## src/rtl/msgPass_config_pkg.sv

```systemverilog
// Purpose : shared buffer geometry for the message-passing buffer plus the per-port request record.
// Latency : n/a (types and constants only).
// Backpr. : n/a.
package msgPass_config_pkg;

  localparam int MSGPASS_BUFF_ADDR_WIDTH  = 8;
  localparam int MSGPASS_BUFF_RDATA_WIDTH = 32;

  // One operation presented to a buffer port in a given cycle.
  typedef struct packed {
    logic                                valid;
    logic [MSGPASS_BUFF_ADDR_WIDTH-1:0]  addr;
    logic [MSGPASS_BUFF_RDATA_WIDTH-1:0] data;
    logic                                is_write;
  } msgpass_port_req_t;

endpackage

```

## src/rtl/msgpass_buff_access_ctrl_pkg.sv

```systemverilog
// Purpose : local aliases and the request-builder helper for the buffer access controller.
// Latency : n/a (types and functions only).
// Backpr. : n/a.
package msgpass_buff_access_ctrl_pkg;

  import msgPass_config_pkg::*;

  localparam int AW = MSGPASS_BUFF_ADDR_WIDTH;
  localparam int DW = MSGPASS_BUFF_RDATA_WIDTH;

  typedef logic [AW-1:0] addr_t;
  typedef logic [DW-1:0] data_t;

  // Folds the accepted write/read of one client into a single port request.
  // The ready logic never accepts both on the same port, so the write simply wins the mux.
  function automatic msgpass_port_req_t make_req(input logic  wr_acc,
                                                 input addr_t wr_addr,
                                                 input data_t wr_data,
                                                 input logic  rd_acc,
                                                 input addr_t rd_addr);
    msgpass_port_req_t req;
    req.valid    = wr_acc | rd_acc;
    req.is_write = wr_acc;
    req.addr     = wr_acc ? wr_addr : rd_addr;
    req.data     = wr_acc ? wr_data : '0;
    return req;
  endfunction

endpackage

```

## src/rtl/msgpass_buff_access_ctrl_if.sv

```systemverilog
// Purpose : client-side write, read-request and read-response channels for clients a and b.
// Latency : n/a (wiring only).
// Backpr. : valid/ready on the write and read-request channels; read responses cannot be stalled.
interface msgpass_buff_access_ctrl_if;

  import msgpass_buff_access_ctrl_pkg::*;

  logic  wr_valid_a_i, wr_ready_a_o;
  addr_t wr_addr_a_i;
  data_t wr_data_a_i;
  logic  wr_valid_b_i, wr_ready_b_o;
  addr_t wr_addr_b_i;
  data_t wr_data_b_i;

  logic  rd_valid_a_i, rd_ready_a_o;
  addr_t rd_addr_a_i;
  logic  rd_valid_b_i, rd_ready_b_o;
  addr_t rd_addr_b_i;

  logic  rd_rvalid_a_o, rd_rvalid_b_o;
  data_t rd_rdata_a_o, rd_rdata_b_o;

  // Controller side.
  modport slave (
    input  wr_valid_a_i, wr_addr_a_i, wr_data_a_i,
    input  wr_valid_b_i, wr_addr_b_i, wr_data_b_i,
    input  rd_valid_a_i, rd_addr_a_i, rd_valid_b_i, rd_addr_b_i,
    output wr_ready_a_o, wr_ready_b_o, rd_ready_a_o, rd_ready_b_o,
    output rd_rvalid_a_o, rd_rdata_a_o, rd_rvalid_b_o, rd_rdata_b_o
  );

  // Client side.
  modport master (
    output wr_valid_a_i, wr_addr_a_i, wr_data_a_i,
    output wr_valid_b_i, wr_addr_b_i, wr_data_b_i,
    output rd_valid_a_i, rd_addr_a_i, rd_valid_b_i, rd_addr_b_i,
    input  wr_ready_a_o, wr_ready_b_o, rd_ready_a_o, rd_ready_b_o,
    input  rd_rvalid_a_o, rd_rdata_a_o, rd_rvalid_b_o, rd_rdata_b_o
  );

endinterface

```

## src/rtl/msgpass_port_issue.sv

```systemverilog
// Purpose : registers one accepted operation onto a buffer port and tracks the read response.
// Latency : write strobe 1 cycle after acceptance; read response 2 cycles after acceptance.
// Backpr. : none; one request per cycle is always absorbed.
// Ports   : clk_i/rstn; i_req (accepted op); i_buff_rdata (buffer registered read data);
//           o_buff_wen (active low), o_buff_waddr/wdata/raddr; o_rvalid/o_rdata (client response).
module msgpass_port_issue
  import msgPass_config_pkg::*;
  import msgpass_buff_access_ctrl_pkg::*;
(
  input  logic              clk_i,
  input  logic              rstn,
  input  msgpass_port_req_t i_req,
  input  data_t             i_buff_rdata,
  output logic              o_buff_wen,
  output addr_t             o_buff_waddr,
  output data_t             o_buff_wdata,
  output addr_t             o_buff_raddr,
  output logic              o_rvalid,
  output data_t             o_rdata
);

  logic  r_wen;
  addr_t r_waddr;
  data_t r_wdata;
  addr_t r_raddr;
  logic  r_rd_issue;  // read address is on the buffer this cycle
  logic  r_rd_s1;     // buffer read data is valid this cycle
  logic  r_rvalid;
  data_t r_rdata;

  logic w_is_wr;
  logic w_is_rd;

  assign w_is_wr = i_req.valid & i_req.is_write;
  assign w_is_rd = i_req.valid & ~i_req.is_write;

  always_ff @(posedge clk_i or negedge rstn) begin
    if (!rstn) begin
      r_wen      <= 1'b1;
      r_waddr    <= '0;
      r_wdata    <= '0;
      r_raddr    <= '0;
      r_rd_issue <= 1'b0;
      r_rd_s1    <= 1'b0;
      r_rvalid   <= 1'b0;
      r_rdata    <= '0;
    end else begin
      // Strobe is one cycle wide because it is recomputed from each cycle's request.
      r_wen <= ~w_is_wr;
      if (w_is_wr) begin
        r_waddr <= i_req.addr;
        r_wdata <= i_req.data;
      end
      if (w_is_rd) begin
        r_raddr <= i_req.addr;
      end
      r_rd_issue <= w_is_rd;
      r_rd_s1    <= r_rd_issue;
      r_rvalid   <= r_rd_s1;
      // Capture here so back-to-back reads each return their own word.
      if (r_rd_s1) begin
        r_rdata <= i_buff_rdata;
      end
    end
  end

  assign o_buff_wen   = r_wen;
  assign o_buff_waddr = r_waddr;
  assign o_buff_wdata = r_wdata;
  assign o_buff_raddr = r_raddr;
  assign o_rvalid     = r_rvalid;
  assign o_rdata      = r_rdata;

endmodule

```

## src/rtl/msgpass_buff_access_ctrl.sv

```systemverilog
// Purpose : arbitrates two clients onto a dual-port buffer; resolves same-address write collisions.
// Latency : write strobe 1 cycle after acceptance; read response 2 cycles after acceptance.
// Backpr. : ready is combinational from current valid/address and registered priority; reads yield to writes.
// Ports   : clk_i/rstn; bus (client channels a/b, slave side); buff_*_portA/B (buffer drive and read data);
//           conflict_cnt_o (saturating count of resolved write collisions).
module msgpass_buff_access_ctrl
  import msgPass_config_pkg::*;
  import msgpass_buff_access_ctrl_pkg::*;
#(
  parameter int CONFLICT_CNT_WIDTH = 16
) (
  input  logic                          clk_i,
  input  logic                          rstn,
  msgpass_buff_access_ctrl_if.slave     bus,
  output logic                          buff_wen_portA_o,
  output addr_t                         buff_waddr_portA_o,
  output data_t                         buff_wdata_portA_o,
  output addr_t                         buff_raddr_portA_o,
  input  data_t                         buff_rdata_portA_i,
  output logic                          buff_wen_portB_o,
  output addr_t                         buff_waddr_portB_o,
  output data_t                         buff_wdata_portB_o,
  output addr_t                         buff_raddr_portB_o,
  input  data_t                         buff_rdata_portB_i,
  output logic [CONFLICT_CNT_WIDTH-1:0] conflict_cnt_o
);

  logic                          r_prio_b;
  logic [CONFLICT_CNT_WIDTH-1:0] r_conflict_cnt;

  logic w_collision;
  logic w_wr_ready_a, w_wr_ready_b;
  logic w_wr_acc_a, w_wr_acc_b;
  logic w_haz_a, w_haz_b;
  logic w_rd_ready_a, w_rd_ready_b;
  logic w_rd_acc_a, w_rd_acc_b;

  msgpass_port_req_t w_req_a, w_req_b;

  assign w_collision = bus.wr_valid_a_i & bus.wr_valid_b_i &
                       (bus.wr_addr_a_i == bus.wr_addr_b_i);

  // Collision loser is held off; otherwise both write channels are open.
  assign w_wr_ready_a = rstn & ~(w_collision &  r_prio_b);
  assign w_wr_ready_b = rstn & ~(w_collision & ~r_prio_b);
  assign w_wr_acc_a   = bus.wr_valid_a_i & w_wr_ready_a;
  assign w_wr_acc_b   = bus.wr_valid_b_i & w_wr_ready_b;

  // A read of an address being written this cycle would see stale data; hold it one cycle.
  assign w_haz_a = (w_wr_acc_a & (bus.rd_addr_a_i == bus.wr_addr_a_i)) |
                   (w_wr_acc_b & (bus.rd_addr_a_i == bus.wr_addr_b_i));
  assign w_haz_b = (w_wr_acc_a & (bus.rd_addr_b_i == bus.wr_addr_a_i)) |
                   (w_wr_acc_b & (bus.rd_addr_b_i == bus.wr_addr_b_i));

  // A pending write owns its port for the cycle.
  assign w_rd_ready_a = rstn & ~bus.wr_valid_a_i & ~w_haz_a;
  assign w_rd_ready_b = rstn & ~bus.wr_valid_b_i & ~w_haz_b;
  assign w_rd_acc_a   = bus.rd_valid_a_i & w_rd_ready_a;
  assign w_rd_acc_b   = bus.rd_valid_b_i & w_rd_ready_b;

  assign bus.wr_ready_a_o = w_wr_ready_a;
  assign bus.wr_ready_b_o = w_wr_ready_b;
  assign bus.rd_ready_a_o = w_rd_ready_a;
  assign bus.rd_ready_b_o = w_rd_ready_b;

  // A collision always resolves in its own cycle, so flip priority and count on every one.
  always_ff @(posedge clk_i or negedge rstn) begin
    if (!rstn) begin
      r_prio_b       <= 1'b0;
      r_conflict_cnt <= '0;
    end else if (w_collision) begin
      r_prio_b <= ~r_prio_b;
      if (r_conflict_cnt != {CONFLICT_CNT_WIDTH{1'b1}}) begin
        r_conflict_cnt <= r_conflict_cnt + CONFLICT_CNT_WIDTH'(1);
      end
    end
  end

  assign conflict_cnt_o = r_conflict_cnt;

  assign w_req_a = make_req(w_wr_acc_a, bus.wr_addr_a_i, bus.wr_data_a_i, w_rd_acc_a, bus.rd_addr_a_i);
  assign w_req_b = make_req(w_wr_acc_b, bus.wr_addr_b_i, bus.wr_data_b_i, w_rd_acc_b, bus.rd_addr_b_i);

  msgpass_port_issue u_issue_a (
    .clk_i        (clk_i),
    .rstn         (rstn),
    .i_req        (w_req_a),
    .i_buff_rdata (buff_rdata_portA_i),
    .o_buff_wen   (buff_wen_portA_o),
    .o_buff_waddr (buff_waddr_portA_o),
    .o_buff_wdata (buff_wdata_portA_o),
    .o_buff_raddr (buff_raddr_portA_o),
    .o_rvalid     (bus.rd_rvalid_a_o),
    .o_rdata      (bus.rd_rdata_a_o)
  );

  msgpass_port_issue u_issue_b (
    .clk_i        (clk_i),
    .rstn         (rstn),
    .i_req        (w_req_b),
    .i_buff_rdata (buff_rdata_portB_i),
    .o_buff_wen   (buff_wen_portB_o),
    .o_buff_waddr (buff_waddr_portB_o),
    .o_buff_wdata (buff_wdata_portB_o),
    .o_buff_raddr (buff_raddr_portB_o),
    .o_rvalid     (bus.rd_rvalid_b_o),
    .o_rdata      (bus.rd_rdata_b_o)
  );

endmodule

```

## src/flat_wrapper.sv

```systemverilog
// flat-port wrapper written by rule: the top's interface ports become plain ports
module msgpass_buff_access_ctrl_flat import msgPass_config_pkg::*; import msgpass_buff_access_ctrl_pkg::*;
#(
  parameter int CONFLICT_CNT_WIDTH = 16
)
  (clk_i, rstn, buff_wen_portA_o, buff_waddr_portA_o, buff_wdata_portA_o, buff_raddr_portA_o, buff_rdata_portA_i, buff_wen_portB_o, buff_waddr_portB_o, buff_wdata_portB_o, buff_raddr_portB_o, buff_rdata_portB_i, conflict_cnt_o, bus_wr_valid_a_i, bus_wr_addr_a_i, bus_wr_data_a_i, bus_wr_valid_b_i, bus_wr_addr_b_i, bus_wr_data_b_i, bus_rd_valid_a_i, bus_rd_addr_a_i, bus_rd_valid_b_i, bus_rd_addr_b_i, bus_wr_ready_a_o, bus_wr_ready_b_o, bus_rd_ready_a_o, bus_rd_ready_b_o, bus_rd_rvalid_a_o, bus_rd_rdata_a_o, bus_rd_rvalid_b_o, bus_rd_rdata_b_o);
  msgpass_buff_access_ctrl_if bus_i ();
  input  logic clk_i;
  input  logic rstn;
  output logic buff_wen_portA_o;
  output addr_t buff_waddr_portA_o;
  output data_t buff_wdata_portA_o;
  output addr_t buff_raddr_portA_o;
  input  data_t buff_rdata_portA_i;
  output logic buff_wen_portB_o;
  output addr_t buff_waddr_portB_o;
  output data_t buff_wdata_portB_o;
  output addr_t buff_raddr_portB_o;
  input  data_t buff_rdata_portB_i;
  output logic [CONFLICT_CNT_WIDTH-1:0] conflict_cnt_o;
  input wire logic [$bits(bus_i.wr_valid_a_i)-1:0] bus_wr_valid_a_i;
  input wire logic [$bits(bus_i.wr_addr_a_i)-1:0] bus_wr_addr_a_i;
  input wire logic [$bits(bus_i.wr_data_a_i)-1:0] bus_wr_data_a_i;
  input wire logic [$bits(bus_i.wr_valid_b_i)-1:0] bus_wr_valid_b_i;
  input wire logic [$bits(bus_i.wr_addr_b_i)-1:0] bus_wr_addr_b_i;
  input wire logic [$bits(bus_i.wr_data_b_i)-1:0] bus_wr_data_b_i;
  input wire logic [$bits(bus_i.rd_valid_a_i)-1:0] bus_rd_valid_a_i;
  input wire logic [$bits(bus_i.rd_addr_a_i)-1:0] bus_rd_addr_a_i;
  input wire logic [$bits(bus_i.rd_valid_b_i)-1:0] bus_rd_valid_b_i;
  input wire logic [$bits(bus_i.rd_addr_b_i)-1:0] bus_rd_addr_b_i;
  output wire logic [$bits(bus_i.wr_ready_a_o)-1:0] bus_wr_ready_a_o;
  output wire logic [$bits(bus_i.wr_ready_b_o)-1:0] bus_wr_ready_b_o;
  output wire logic [$bits(bus_i.rd_ready_a_o)-1:0] bus_rd_ready_a_o;
  output wire logic [$bits(bus_i.rd_ready_b_o)-1:0] bus_rd_ready_b_o;
  output wire logic [$bits(bus_i.rd_rvalid_a_o)-1:0] bus_rd_rvalid_a_o;
  output wire logic [$bits(bus_i.rd_rdata_a_o)-1:0] bus_rd_rdata_a_o;
  output wire logic [$bits(bus_i.rd_rvalid_b_o)-1:0] bus_rd_rvalid_b_o;
  output wire logic [$bits(bus_i.rd_rdata_b_o)-1:0] bus_rd_rdata_b_o;
  assign bus_i.wr_valid_a_i = bus_wr_valid_a_i;
  assign bus_i.wr_addr_a_i = bus_wr_addr_a_i;
  assign bus_i.wr_data_a_i = bus_wr_data_a_i;
  assign bus_i.wr_valid_b_i = bus_wr_valid_b_i;
  assign bus_i.wr_addr_b_i = bus_wr_addr_b_i;
  assign bus_i.wr_data_b_i = bus_wr_data_b_i;
  assign bus_i.rd_valid_a_i = bus_rd_valid_a_i;
  assign bus_i.rd_addr_a_i = bus_rd_addr_a_i;
  assign bus_i.rd_valid_b_i = bus_rd_valid_b_i;
  assign bus_i.rd_addr_b_i = bus_rd_addr_b_i;
  assign bus_wr_ready_a_o = bus_i.wr_ready_a_o;
  assign bus_wr_ready_b_o = bus_i.wr_ready_b_o;
  assign bus_rd_ready_a_o = bus_i.rd_ready_a_o;
  assign bus_rd_ready_b_o = bus_i.rd_ready_b_o;
  assign bus_rd_rvalid_a_o = bus_i.rd_rvalid_a_o;
  assign bus_rd_rdata_a_o = bus_i.rd_rdata_a_o;
  assign bus_rd_rvalid_b_o = bus_i.rd_rvalid_b_o;
  assign bus_rd_rdata_b_o = bus_i.rd_rdata_b_o;
  msgpass_buff_access_ctrl #(.CONFLICT_CNT_WIDTH(CONFLICT_CNT_WIDTH)) u_core (.clk_i(clk_i), .rstn(rstn), .bus(bus_i), .buff_wen_portA_o(buff_wen_portA_o), .buff_waddr_portA_o(buff_waddr_portA_o), .buff_wdata_portA_o(buff_wdata_portA_o), .buff_raddr_portA_o(buff_raddr_portA_o), .buff_rdata_portA_i(buff_rdata_portA_i), .buff_wen_portB_o(buff_wen_portB_o), .buff_waddr_portB_o(buff_waddr_portB_o), .buff_wdata_portB_o(buff_wdata_portB_o), .buff_raddr_portB_o(buff_raddr_portB_o), .buff_rdata_portB_i(buff_rdata_portB_i), .conflict_cnt_o(conflict_cnt_o));
endmodule
```

## config.mk

```make
export PLATFORM = ihp-sg13g2
export DESIGN_NAME = msgpass_buff_access_ctrl_flat
export DESIGN_NICKNAME = d
export VERILOG_FILES = /design/src/rtl/msgPass_config_pkg.sv /design/src/rtl/msgpass_buff_access_ctrl_pkg.sv /design/src/rtl/msgpass_buff_access_ctrl_if.sv /design/src/rtl/msgpass_port_issue.sv /design/src/rtl/msgpass_buff_access_ctrl.sv /design/src/flat_wrapper.sv
export SDC_FILE = /design/constraint.sdc
export NUM_CORES = 1
export LEC_CHECK = 0
export ABC_AREA = 1
export BUFFER_PORTS_ARGS = -buffer_cell sg13g2_buf_2
export CAP_MARGIN = 0
export CORE_MARGIN = 20
export CORE_UTILIZATION = 33
export DETAILED_ROUTE_END_ITERATION = 10
export GPL_ROUTABILITY_DRIVEN = 0
export GPL_TIMING_DRIVEN = 0
export SETUP_SLACK_MARGIN = 0.1
export SYNTH_ARGS = -nofsm -noshare
export SYNTH_HDL_FRONTEND = slang
export SYNTH_HIERARCHICAL = 1
export SYNTH_SLANG_ARGS = --single-unit
```

## constraint.sdc

```tcl
create_clock -name clk_i -period 2.3 [get_ports clk_i]
set_clock_uncertainty 0.1 [all_clocks]
set_input_delay 0.23 -clock clk_i [delete_from_list [all_inputs] [get_ports clk_i]]
set_output_delay 0.23 -clock clk_i [all_outputs]
set_load 0.05 [all_outputs]
```

==> results of run 1 <==
power by group through the flow:
stage	clock network, mW	logic [mW]	registers (mW)
finish	3.16	1.95	5.03
global route	3.37	2.06	5.05
CTS	3.23	1.94	5.02
detailed placement	0	1.80	5.06
global placement	0	1.75	5.08
floorplan	0	0.443	5.72
per-layer routing:
layer	vias up	wire, um	track usage [%]
Metal1	4563	-	-
Metal2	4331	26380	22.78
Metal3	148	21870	14.15
Metal4	3	1369	0.4544
Metal5	-	19	0
cell type report:
class | count | share of cell area [%]
Sequential cell | 185 | 37.58
Multi-Input combinational cell | 658 | 25.67
Timing Repair Buffer | 566 | 24.74
Clock buffer | 49 | 6.236
Buffer | 58 | 3.190
Inverter | 107 | 2.430
Clock inverter | 7 | 0.1580
per-stage QoR:
| stage | setup TNS [ns] | utilization (%) | cell area [um^2] | total power [mW] |
|---|---|---|---|---|
| after detailed placement | -61.79 | 41.62 | 20410 | 6.862 |
| after floorplan | 0 | - | 16600 | 6.163 |
| after global placement | -278.59 | 40.30 | 19760 | 6.828 |
| after global routing | 0 | 49.18 | 24120 | 10.48 |
| after CTS | 0 | 48.97 | 24010 | 10.20 |
| final | 0 | 49.18 | 24120 | 10.14 |
cells by family (layout without fill, tap and decap cells):
kind of cell           Yosys count  in the layout  share of synthesized area (%)
XOR/XNOR                        27             27                          2.361
AND/OR/NAND/NOR                533            533                          29.41
multiplexers                     1              1                         0.1093
buffers and inverters          165            787                          8.112
flip-flops                     185            185                          54.61
AO/OA/AOI/OAI                   97             97                          5.400
placed cells by master, fill, tap and decap left out, types with 4 or more instances in the layout:
| master | instances |
|---|---|
| nor2_1 | 6 |
| buf_16 | 16 |
| xor2_1 | 13 |
| nand2_2 | 163 |
| nand3_1 | 116 |
| o21ai_1 | 89 |
| buf_1 | 79 |
| nand2_1 | 159 |
| buf_8 | 50 |
| dlygate4sd3_1 | 125 |
| xnor2_1 | 14 |
| nand4_1 | 5 |
| nor3_1 | 4 |
| buf_2 | 391 |
| buf_4 | 12 |
| nor2b_1 | 67 |
| inv_1 | 112 |
| dfrbpq_1 | 185 |
worst max-delay path, stage by stage:
cell and delay [ns]:
buf_2 0.11, inv_1 0.07, nand2_1 0.06, o21ai_1 0.05, nor4_1 0.16, and3_1 0.15
buf_4 0.12, a21oi_1 0.12, nand2_2 0.11, buf_1 0.13, buf_2 0.15, nand2_1 0.10
buf_8 0.10, buf_8 0.08, buf_2 0.13, buf_8 0.10, buf_1 0.14, nand3_1 0.08
nand2_2 0.06
how the worst min path moves through the flow:
stage                                               start                                       endpoint  slack [ns]  depth (start not counted)
floorplan           u_core/u_issue_a/r_rd_issue$_DFF_PN0_             u_core/u_issue_a/r_rd_s1$_DFF_PN0_        0.08                          0
global placement    u_core/u_issue_a/r_rd_issue$_DFF_PN0_             u_core/u_issue_a/r_rd_s1$_DFF_PN0_        0.08                          0
detailed placement  u_core/u_issue_a/r_rd_issue$_DFF_PN0_             u_core/u_issue_a/r_rd_s1$_DFF_PN0_        0.09                          0
CTS                                   bus_wr_data_b_i[20]  u_core/u_issue_b/o_buff_wdata[20]$_DFFE_PN0P_       0.001                          4
global route                          bus_wr_data_b_i[20]  u_core/u_issue_b/o_buff_wdata[20]$_DFFE_PN0P_       0.007                          4
finish                                 bus_wr_data_b_i[4]   u_core/u_issue_b/o_buff_wdata[4]$_DFFE_PN0P_        0.03                          4
registers in the layout, indices dropped and copies added (netlist names), 8 cells and up:
| register | cells |
|---|---|
| u_core/u_issue_a/o_buff_waddr | 8 |
| u_core/u_issue_a/o_buff_raddr | 8 |
| u_core/u_issue_a/o_buff_wdata | 32 |
| u_core/u_issue_b/o_buff_waddr | 8 |
| u_core/u_issue_b/o_rdata | 32 |
| u_core/u_issue_b/o_buff_raddr | 8 |
| u_core/u_issue_b/o_buff_wdata | 32 |
| u_core/u_issue_a/o_rdata | 32 |
| u_core/conflict_cnt_o | 16 |
what timing repair did:
item / in CTS / in global routing
pin swaps: 0 / 2
endpoints found under the hold margin: 124 / 1
setup buffers: 0 / 4
endpoints found under the setup margin: 100 / 96
hold buffers: 124 / 1
resized for setup: 18 / 16
cloned: 0 / 0
cell usage after synthesis, drive strengths merged, types with 5 or more instances:
library cell	count
buf	58
dfrbpq	185
inv	107
nand2	322
nand3	116
nand4	5
nor2	6
nor2b	67
nor3	7
o21ai	89
xnor2	14
xor2	13
==> impl_metrics.py, run 1 <==
metrics = {
    "die": {
        "die_w_um": 264.3,
        "die_height_um": 264.3,
        "dieArea_um2": 69830,
        "initial_core_util_pct": 33.84,
        "rows": 58,
        "io_pins": 350,
        "taps": 0,
        "core-area_um2": 49040,
    },
    "final_layout": {
        "fill_cells": 2837,
        "nNetsFinal": 1791,
        "multi_input_area_um2": 6191,
        "finalNonFillerCells": 1630,
        "seqCellArea_um2": 9063,
        "n_antenna_cell": 0,
        "syn_to_final_growth_pct": 45.33,
        "drive_gt1_share_pct": 39.14,
    },
    "clock_network": {
        "numCtsBuffers": 49,
        "clock_latency_ns": 0.37,
        "cts_max_path_buffers": 3,
        "h-tree-depth": 5,
        "cts.sinks": 185,
        "cts_tree": "built",
        "cts-root-buf": "buf_8",
        "clk_pin_slew_worst_paths_ns": 0.03,
    },
    "yosys": {
        "synthCells": 1008,
        "ys_types": 27,
        "synth-seq-cells": 185,
        "syn_avg_cell_area_um2": 16.46,
        "syn-cell-area_um2": 16600,
        "synth_top_area_cell": "dfrbpq_1",
        "synth.area.top_cells": "dfrbpq_1, nand2_2, nand2_1",
        "synthesis.nets": 1174,
        "ys_seq_area_share_pct": 54.61,
        "yosysWarnings": 6,
        "synth_top_area_share_pct": 54.61,
        "synth_ff_type": "dfrbpq_1",
    },
    "status": {
        "status": "finished, violations left",
        "violations": "fanout limit",
    },
    "critical_path": {
        "end_kind": "register",
        "r2r_start": "u_core/conflict_cnt_o[0]$_DFFE_PN0P_",
        "path_class": "in2reg",
        "crit_end": "u_core/u_issue_a/o_buff_waddr[0]$_DFFE_PN0P_",
        "worst-r2r-setup-slack_ns": 0.31,
        "setup.worst_path.start_class": "input pin",
        "reg2reg_depth": 14,
        "worstSetupStartpoint": "bus_wr_addr_a_i[3]",
        "r2r-end": "u_core/conflict_cnt_o[11]$_DFFE_PN0P_",
        "worstPathArrival_ns": 2.24,
        "crit_fanout": 8,
        "cp.required_ns": 2.45,
    },
    "sta": {
        "tightest_slew_ns": 0.4233,
        "final_hold_viol_count": 0,
        "setup_violations": 0,
        "rsz0062_at_grt": "yes",
        "slew_violations": 0,
        "whs_ns": 0.02771,
        "max_freq_ghz": 0.4801,
        "fin_crit_sh_pct": 90.56,
        "drv_fanout": 1,
        "fin_ws_ns": 0.2170,
        "relSlewSlack_pct": 83.12,
        "period_needed_ns": 2.083,
    },
    "global_route": {
        "grt_max_degree": 17,
        "antenna_found_initial": 0,
        "grt_util_all_layers_pct": 9.107,
        "grt_pass1_wl_mm": 71.42,
        "first_global_vias": 9364,
        "globalRoute.totalOverflow": 0,
    },
    "route": {
        "vias_per_cell": 5.549,
        "ant_nets": 0,
        "num_vias": 9045,
        "dr.pass1.iters": 4,
        "route.detailed.drc": 0,
        "first_iter_violations": 362,
        "wl_per_cell_um": 30.46,
        "wirelength_mm": 49.64,
    },
    "min_path": {
        "holdCritPathClass": "in2reg",
    },
    "placed_design": {
        "dp_cells": 1446,
        "dp_hpwl_mm": 38.16,
        "io_buffer_count": 349,
        "post-place-ws_ns": -0.8192,
    },
    "power": {
        "combPwrFrac_pct": 19.2,
        "swShare_pct": 24.78,
        "seq_power_share_pct": 49.6,
        "pwr-share-clk_pct": 31.2,
        "p_leak_nw": 1751,
        "p_sw_mw": 2.513,
        "p_int_mw": 7.624,
        "p_per_area_nw_per_um2": 420.4,
        "ir_drop_v": 0.006938,
    },
    "flow_run": {
        "maxCapViolations": 0,
    },
}
No activity file was read; power rests on OpenSTA's default activity.
==> run 2, diff against run 1 <==
--- a/config.mk
+++ b/config.mk
@@ -10,6 +10,7 @@
 export CAP_MARGIN = 0
 export CORE_MARGIN = 20
 export CORE_UTILIZATION = 33
+export CTS_CLUSTER_SIZE = 5
 export DETAILED_ROUTE_END_ITERATION = 10
 export GPL_ROUTABILITY_DRIVEN = 0
 export GPL_TIMING_DRIVEN = 0
==> constraint.sdc (replaced) <==
create_clock -name clk_i -period 2.3 [get_ports clk_i]
set_clock_uncertainty 0.1 [all_clocks]
set_input_delay 0.345 -clock clk_i [delete_from_list [all_inputs] [get_ports clk_i]]
set_output_delay 0.345 -clock clk_i [all_outputs]
set_load 0.05 [all_outputs]
==> run 2 against run 1 <==
The flow still finishes with violations (fanout limit). Cell count fell by 6.0%. Die area stayed put. Count of clock-buffer cells in the layout unchanged. Sequential power barely moved. Combinational power decreased by 6%. Non-clock buffer count decreased by 97. Critical path depth grew 2. Total power shrank 1.1%. Cell area shrank 6.4%. Critical path type unchanged. Critical endpoint is now u_core/u_issue_b/o_buff_waddr[4]$_DFFE_PN0P_. Largest cell class unchanged.
==> impl_metrics.py, run 2 (same netlist as run 1, synthesis figures left out) <==
metrics = {
    "status": {
        "status": "finished, violations left",
        "violations": "fanout limit",
    },
    "die": {
        "die_height_um": 264.3,
        "core-area_um2": 49040,
        "initial_core_util_pct": 33.84,
        "dieArea_um2": 69830,
        "die_w_um": 264.3,
        "io_pins": 350,
        "rows": 58,
        "taps": 0,
    },
    "critical_path": {
        "crit_family": "buffers and inverters",
        "crit_fanout": 8,
        "slowest_stage": "nor4_1",
        "cp.required_ns": 2.45,
        "worstPathCellList": "buf_2 > inv_1 > nand2_1 > o21ai_1 > nor4_1 > and3_1 > buf_4 > nand2b_1 > nand3_1 > buf_2 > buf_2 > buf_4 > buf_4 > buf_8 > inv_1 > buf_8 > nand2_2 > buf_8 > buf_4 > nand2_2 > nand2_2",
        "max_stage_delay_ns": 0.15,
        "cp_num_buf_inv": 12,
        "path_class": "in2reg",
        "end_kind": "register",
        "cp_common_cell": "buf_4",
        "setup.worst_path.start_class": "input pin",
        "worstPathArrival_ns": 2.27,
    },
    "flow_run": {
        "maxCapViolations": 0,
    },
    "min_path": {
        "holdCritPathClass": "in2reg",
    },
    "clock_network": {
        "cts_tree": "built",
        "cts.sinks": 185,
        "cts_max_path_buffers": 3,
        "clk_pin_slew_worst_paths_ns": 0.03,
        "numCtsBuffers": 49,
        "cts-root-buf": "buf_8",
        "clock_latency_ns": 0.37,
        "h-tree-depth": 5,
    },
    "final_layout": {
        "finalNonFillerCells": 1533,
        "final_common_cell": "buf_2",
        "syn_to_final_growth_pct": 36.08,
        "final_cell_mix": "buf_2, dfrbpq_1, nand2_2, nand2_1, nand3_1",
        "n_antenna_cell": 0,
        "final_util_pct": 46.05,
        "nNetsFinal": 1694,
        "drive_gt1_share_pct": 41.94,
        "finalInstanceArea_um2": 22580,
    },
    "route": {
        "wl_metal3_mm": 21.46,
        "wl_metal2_mm": 24.90,
        "first_iter_violations": 370,
        "wl_per_cell_um": 31.06,
        "dr.pass1.iters": 5,
        "route.detailed.drc": 0,
        "num_vias": 8542,
        "ant_nets": 0,
        "wirelength_mm": 47.61,
        "wl_metal4_mm": 1.258,
        "vias_per_cell": 5.572,
    },
    "sta": {
        "relSlewSlack_pct": 83.11,
        "slew_violations": 0,
        "period_needed_ns": 2.123,
        "fin_crit_sh_pct": 92.30,
        "final_hold_viol_count": 0,
        "tightest_slew_ns": 0.4235,
        "max_freq_ghz": 0.4710,
        "rsz0062_at_grt": "yes",
        "drv_fanout": 1,
        "setup_violations": 0,
    },
    "global_route": {
        "first_global_vias": 8859,
        "grt_util_all_layers_pct": 8.723,
        "globalRoute.totalOverflow": 0,
        "grt_max_degree": 17,
        "grt_pass1_wl_mm": 67.87,
        "antenna_found_initial": 0,
    },
    "power": {
        "p_per_area_nw_per_um2": 444.0,
        "ir_drop_v": 0.007258,
        "p_leak_nw": 1805,
    },
    "placed_design": {
        "io_buffer_count": 349,
        "dp_cells": 1446,
        "postPlaceCellArea_um2": 20410,
        "dp_hpwl_mm": 38.16,
    },
}
==> run 2: cell count changes in the layout (fill, tap and decap cells not counted), sizes merged <==
cell         change
buf              +2
dlygate4sd3     -99
==> run 2: tightest hold or removal path: stages <==
cell and delay, ns:
buf_2 0.06, nand2_1 0.03, o21ai_1 0.04
==> run 2: through the flow <==
step	power [mW]	setup TNS, ns	hold WS [ns]	setup WS [ns]
4_1_cts	10.08	0	0.0001647	0.1205
6_report	10.03	0	0.03794	0.1770
3_3_place_gp	6.828	-312.28	0.08417	-1.796
2_1_floorplan	6.163	0	0.08358	0.1278
5_1_grt	10.38	0	0.0009484	0.04822
3_5_place_dp	6.862	-73.36	0.08559	-0.9342
==> run 2: area by class of cell <==
cell class / count / area, um^2
plain buffers: 58 / 776.6
clock buffers: 49 / 1504
clock inverters: 7 / 38.10
fillers: 2987 / 26460
inverters: 107 / 586.1
multi-input cells: 658 / 6191
flip-flops and latches: 185 / 9063
repair buffers: 469 / 4425
==> run 2: timing repair <==
item / 4_1_cts / 5_1_grt
setup buffers: 1 / 5
endpoints found under the setup margin: 101 / 97
endpoints found under the hold margin: 13 / 13
hold buffers: 13 / 13
pin swaps: 1 / 3
resized for setup: 28 / 19
==> run 2: path summary, 6_finish.rpt <==
check                           depth (start not counted)                                   from                                            to  slack [ns]
worst min-delay path                                    3                  buff_rdata_portB_i[7]       u_core/u_issue_b/o_rdata[7]$_DFFE_PN0P_        0.04
worst min register to register                          0  u_core/u_issue_a/r_rd_issue$_DFF_PN0_            u_core/u_issue_a/r_rd_s1$_DFF_PN0_        0.09
worst max register to register                         14   u_core/conflict_cnt_o[0]$_DFFE_PN0P_         u_core/conflict_cnt_o[11]$_DFFE_PN0P_        0.24
min in group asynchronous                               2                                   rstn                   u_core/r_prio_b$_DFFE_PN0P_        0.26
worst max-delay path                                   21                     bus_wr_addr_a_i[3]  u_core/u_issue_b/o_buff_waddr[4]$_DFFE_PN0P_        0.18
max in group asynchronous                               5                                   rstn  u_core/u_issue_b/o_buff_wdata[2]$_DFFE_PN0P_        0.86
==> run 2: power by group <==
part	total, mW	switching (mW)	internal [mW]
Clock	3.16	1.09	2.07
Combinational	1.84	1.25	0.589
Sequential	5.02	0.146	4.88
Total	10.0	2.48	7.54
==> run 2: routing by layer <==
layer | global-route usage, % | vias to the layer above | share of wire (%)
Metal5 | 0 | - | 0
Metal3 | 13.96 | 126 | 45
Metal2 | 21.36 | 4053 | 52
Metal4 | 0.3797 | 0 | 2.6
Metal1 | - | 4363 | -
==> run 3, diff against run 2 <==
--- a/config.mk
+++ b/config.mk
@@ -6,12 +6,12 @@
 export NUM_CORES = 1
 export LEC_CHECK = 0
 export ABC_AREA = 1
-export BUFFER_PORTS_ARGS = -buffer_cell sg13g2_buf_2
 export CAP_MARGIN = 0
 export CORE_MARGIN = 20
 export CORE_UTILIZATION = 33
 export CTS_CLUSTER_SIZE = 5
 export DETAILED_ROUTE_END_ITERATION = 10
+export DONT_BUFFER_PORTS = 1
 export GPL_ROUTABILITY_DRIVEN = 0
 export GPL_TIMING_DRIVEN = 0
 export SETUP_SLACK_MARGIN = 0.1
==> run 3 against run 2 <==
The flow finishes with violations (hold timing, fanout limit). Via count shrank 11%. Count of clock-buffer cells in the layout unchanged. Worst setup slack gained 0.038 ns. Sequential power is 16% higher. Global-route usage shrank 0.45 points. Core utilization shrank 5.5 points. Largest cell class unchanged.
==> impl_metrics.py, run 3 (same netlist as run 1, synthesis figures left out) <==
metrics = {
    "placed_design": {
        "post-place-ws_ns": -0.9340,
        "io_buffer_count": 0,
        "dp_cells": 1065,
        "dp_hpwl_mm": 34.41,
    },
    "critical_path": {
        "worstSetupStartpoint": "bus_wr_valid_b_i",
        "max_stage_delay_ns": 0.21,
        "path_class": "in2reg",
        "r2r_start": "u_core/conflict_cnt_o[0]$_DFFE_PN0P_",
        "crit_fanout": 8,
        "worstPathCellList": "nand2_1 > inv_1 > o21ai_1 > nor4_2 > and3_1 > buf_4 > a21oi_2 > nand2_2 > buf_2 > buf_1 > buf_4 > inv_1 > buf_8 > nand2_2 > buf_8 > buf_2 > nand2_2 > nand2_2",
        "slowest_stage": "a21oi_2",
        "crit_family": "buffers and inverters",
        "cp.required_ns": 2.45,
        "cp_num_buf_inv": 9,
        "end_kind": "register",
        "cp_common_cell": "nand2_2",
        "setup.worst_path.start_class": "input pin",
        "worstPathArrival_ns": 2.24,
    },
    "route": {
        "wl_metal2_mm": 23.68,
        "wl_metal4_mm": 1.418,
        "ant_nets": 0,
        "num_vias": 7575,
        "wirelength_mm": 45.25,
        "route.detailed.drc": 0,
        "dr.max_layer_used": "Metal4",
        "wl_metal3_mm": 20.14,
        "vias_per_cell": 6.323,
        "first_iter_violations": 407,
        "wl_per_cell_um": 37.77,
        "dr.pass1.iters": 4,
    },
    "sta": {
        "max_freq_ghz": 0.4796,
        "tightest_slew_ns": 0.4451,
        "fin_ws_ns": 0.2147,
        "final_hold_viol_count": 3,
        "drv_fanout": 1,
        "slew_violations": 0,
        "setup_violations": 0,
        "relSlewSlack_pct": 82.25,
        "period_needed_ns": 2.085,
        "fin_crit_sh_pct": 90.66,
        "rsz0062_at_grt": "yes",
        "whs_ns": -0.008319,
    },
    "power": {
        "ir_drop_v": 0.009297,
        "p_leak_nw": 1972,
        "p_per_area_nw_per_um2": 485.1,
    },
    "global_route": {
        "globalRoute.totalOverflow": 0,
        "grt_max_degree": 190,
        "first_global_vias": 7455,
        "grt_pass1_wl_mm": 63.45,
        "grt_util_all_layers_pct": 8.276,
        "antenna_found_initial": 0,
    },
    "die": {
        "taps": 0,
        "rows": 58,
        "die_w_um": 264.3,
        "die_height_um": 264.3,
        "core-area_um2": 49040,
        "dieArea_um2": 69830,
        "initial_core_util_pct": 33.84,
        "io_pins": 350,
    },
    "clock_network": {
        "cts-root-buf": "buf_8",
        "h-tree-depth": 5,
        "cts_max_path_buffers": 3,
        "clk_pin_slew_worst_paths_ns": 0.03,
        "cts_tree": "built",
        "cts.sinks": 185,
        "numCtsBuffers": 49,
        "clock_latency_ns": 0.37,
    },
    "final_layout": {
        "syn_to_final_growth_pct": 19.72,
        "final_common_cell": "dfrbpq_1",
        "drive_gt1_share_pct": 25.04,
        "n_antenna_cell": 0,
        "finalNonFillerCells": 1198,
        "final_cell_mix": "dfrbpq_1, nand2_2, nand2_1, nand3_1, inv_1",
        "nNetsFinal": 1359,
    },
    "status": {
        "violations": "hold timing, fanout limit",
        "status": "finished, violations left",
    },
    "flow_run": {
        "maxCapViolations": 0,
    },
    "min_path": {
        "holdCritPathClass": "in2async",
    },
}
run 3: cell types whose count changed in the layout (fill, tap and decap cells not counted):
cell | previous run | this run
dfrbpq_1 | 185 | 181
dlygate4sd3_1 | 26 | 64
a21oi_1 | 3 | 2
nor4_2 | 1 | 2
nor4_1 | 3 | 2
a21oi_2 | 0 | 1
buf_2 | 392 | 43
dfrbpq_2 | 0 | 4
buf_4 | 12 | 14
buf_8 | 54 | 52
buf_1 | 76 | 52
run 3: worst paths after layout:
path,slack (ns),end,cells after the start
setup / recovery,0.21,u_core/u_issue_a/o_buff_wdata[29]$_DFFE_PN0P_,18
hold / removal,-0.008,u_core/u_issue_b/o_buff_wdata[5]$_DFFE_PN0P_,0
setup reg to reg,0.26,u_core/conflict_cnt_o[8]$_DFFE_PN0P_,13
hold reg to reg,0.09,u_core/u_issue_a/r_rd_s1$_DFF_PN0_,0
max in group asynchronous,1.96,u_core/u_issue_a/o_rdata[5]$_DFFE_PN0P_,0
min in group clk_i,0.06,u_core/u_issue_a/o_buff_wdata[25]$_DFFE_PN0P_,3
run 3: layout make-up:
cell class	instances	area, um^2
Buffer	58	771.1
Clock buffer	49	1504
Clock inverter	7	38.10
Fill cell	2959	29170
Inverter	107	586.1
Multi-Input combinational cell	658	6207
Sequential cell	185	9070
Timing Repair Buffer	134	1693
run 3: repair_timing:
| action | in CTS | in global routing |
|---|---|---|
| resized for setup | 31 | 20 |
| setup buffers | 4 | 9 |
| endpoints found under the hold margin | 64 | 0 |
| hold buffers | 64 | 0 |
| setup endpoints to repair | 115 | 100 |
| pin swaps | 2 | 5 |
run 3: layer usage:
layer	global-route usage, %	up-vias
Metal5	0	-
Metal4	0.3486	0
Metal3	12.86	179
Metal2	20.76	3685
Metal1	-	3711
run 3: per-stage QoR:
step | instance area, um^2 | hold slack (ns) | power, mW | utilization, % | TNS, ns
floorplan | 16600 | 0.08358 | 6.163 | - | 0
global placement | 16600 | 0.08427 | 6.385 | 33.84 | -28.67
detailed placement | 17010 | 0.08422 | 6.433 | 34.69 | -72.65
CTS | 19710 | 0.02048 | 9.682 | 40.19 | 0
global route | 19870 | 0.02115 | 9.942 | 40.52 | 0
finish | 19870 | -0.008319 | 9.638 | 40.52 | 0
run 3: where the power goes:
| part | switching [mW] | internal (mW) | total (mW) |
|---|---|---|---|
| Combinational | 0.335 | 0.331 | 0.666 |
| Sequential | 0.933 | 4.88 | 5.81 |
| Clock | 1.08 | 2.07 | 3.16 |
| Total | 2.35 | 7.29 | 9.64 |
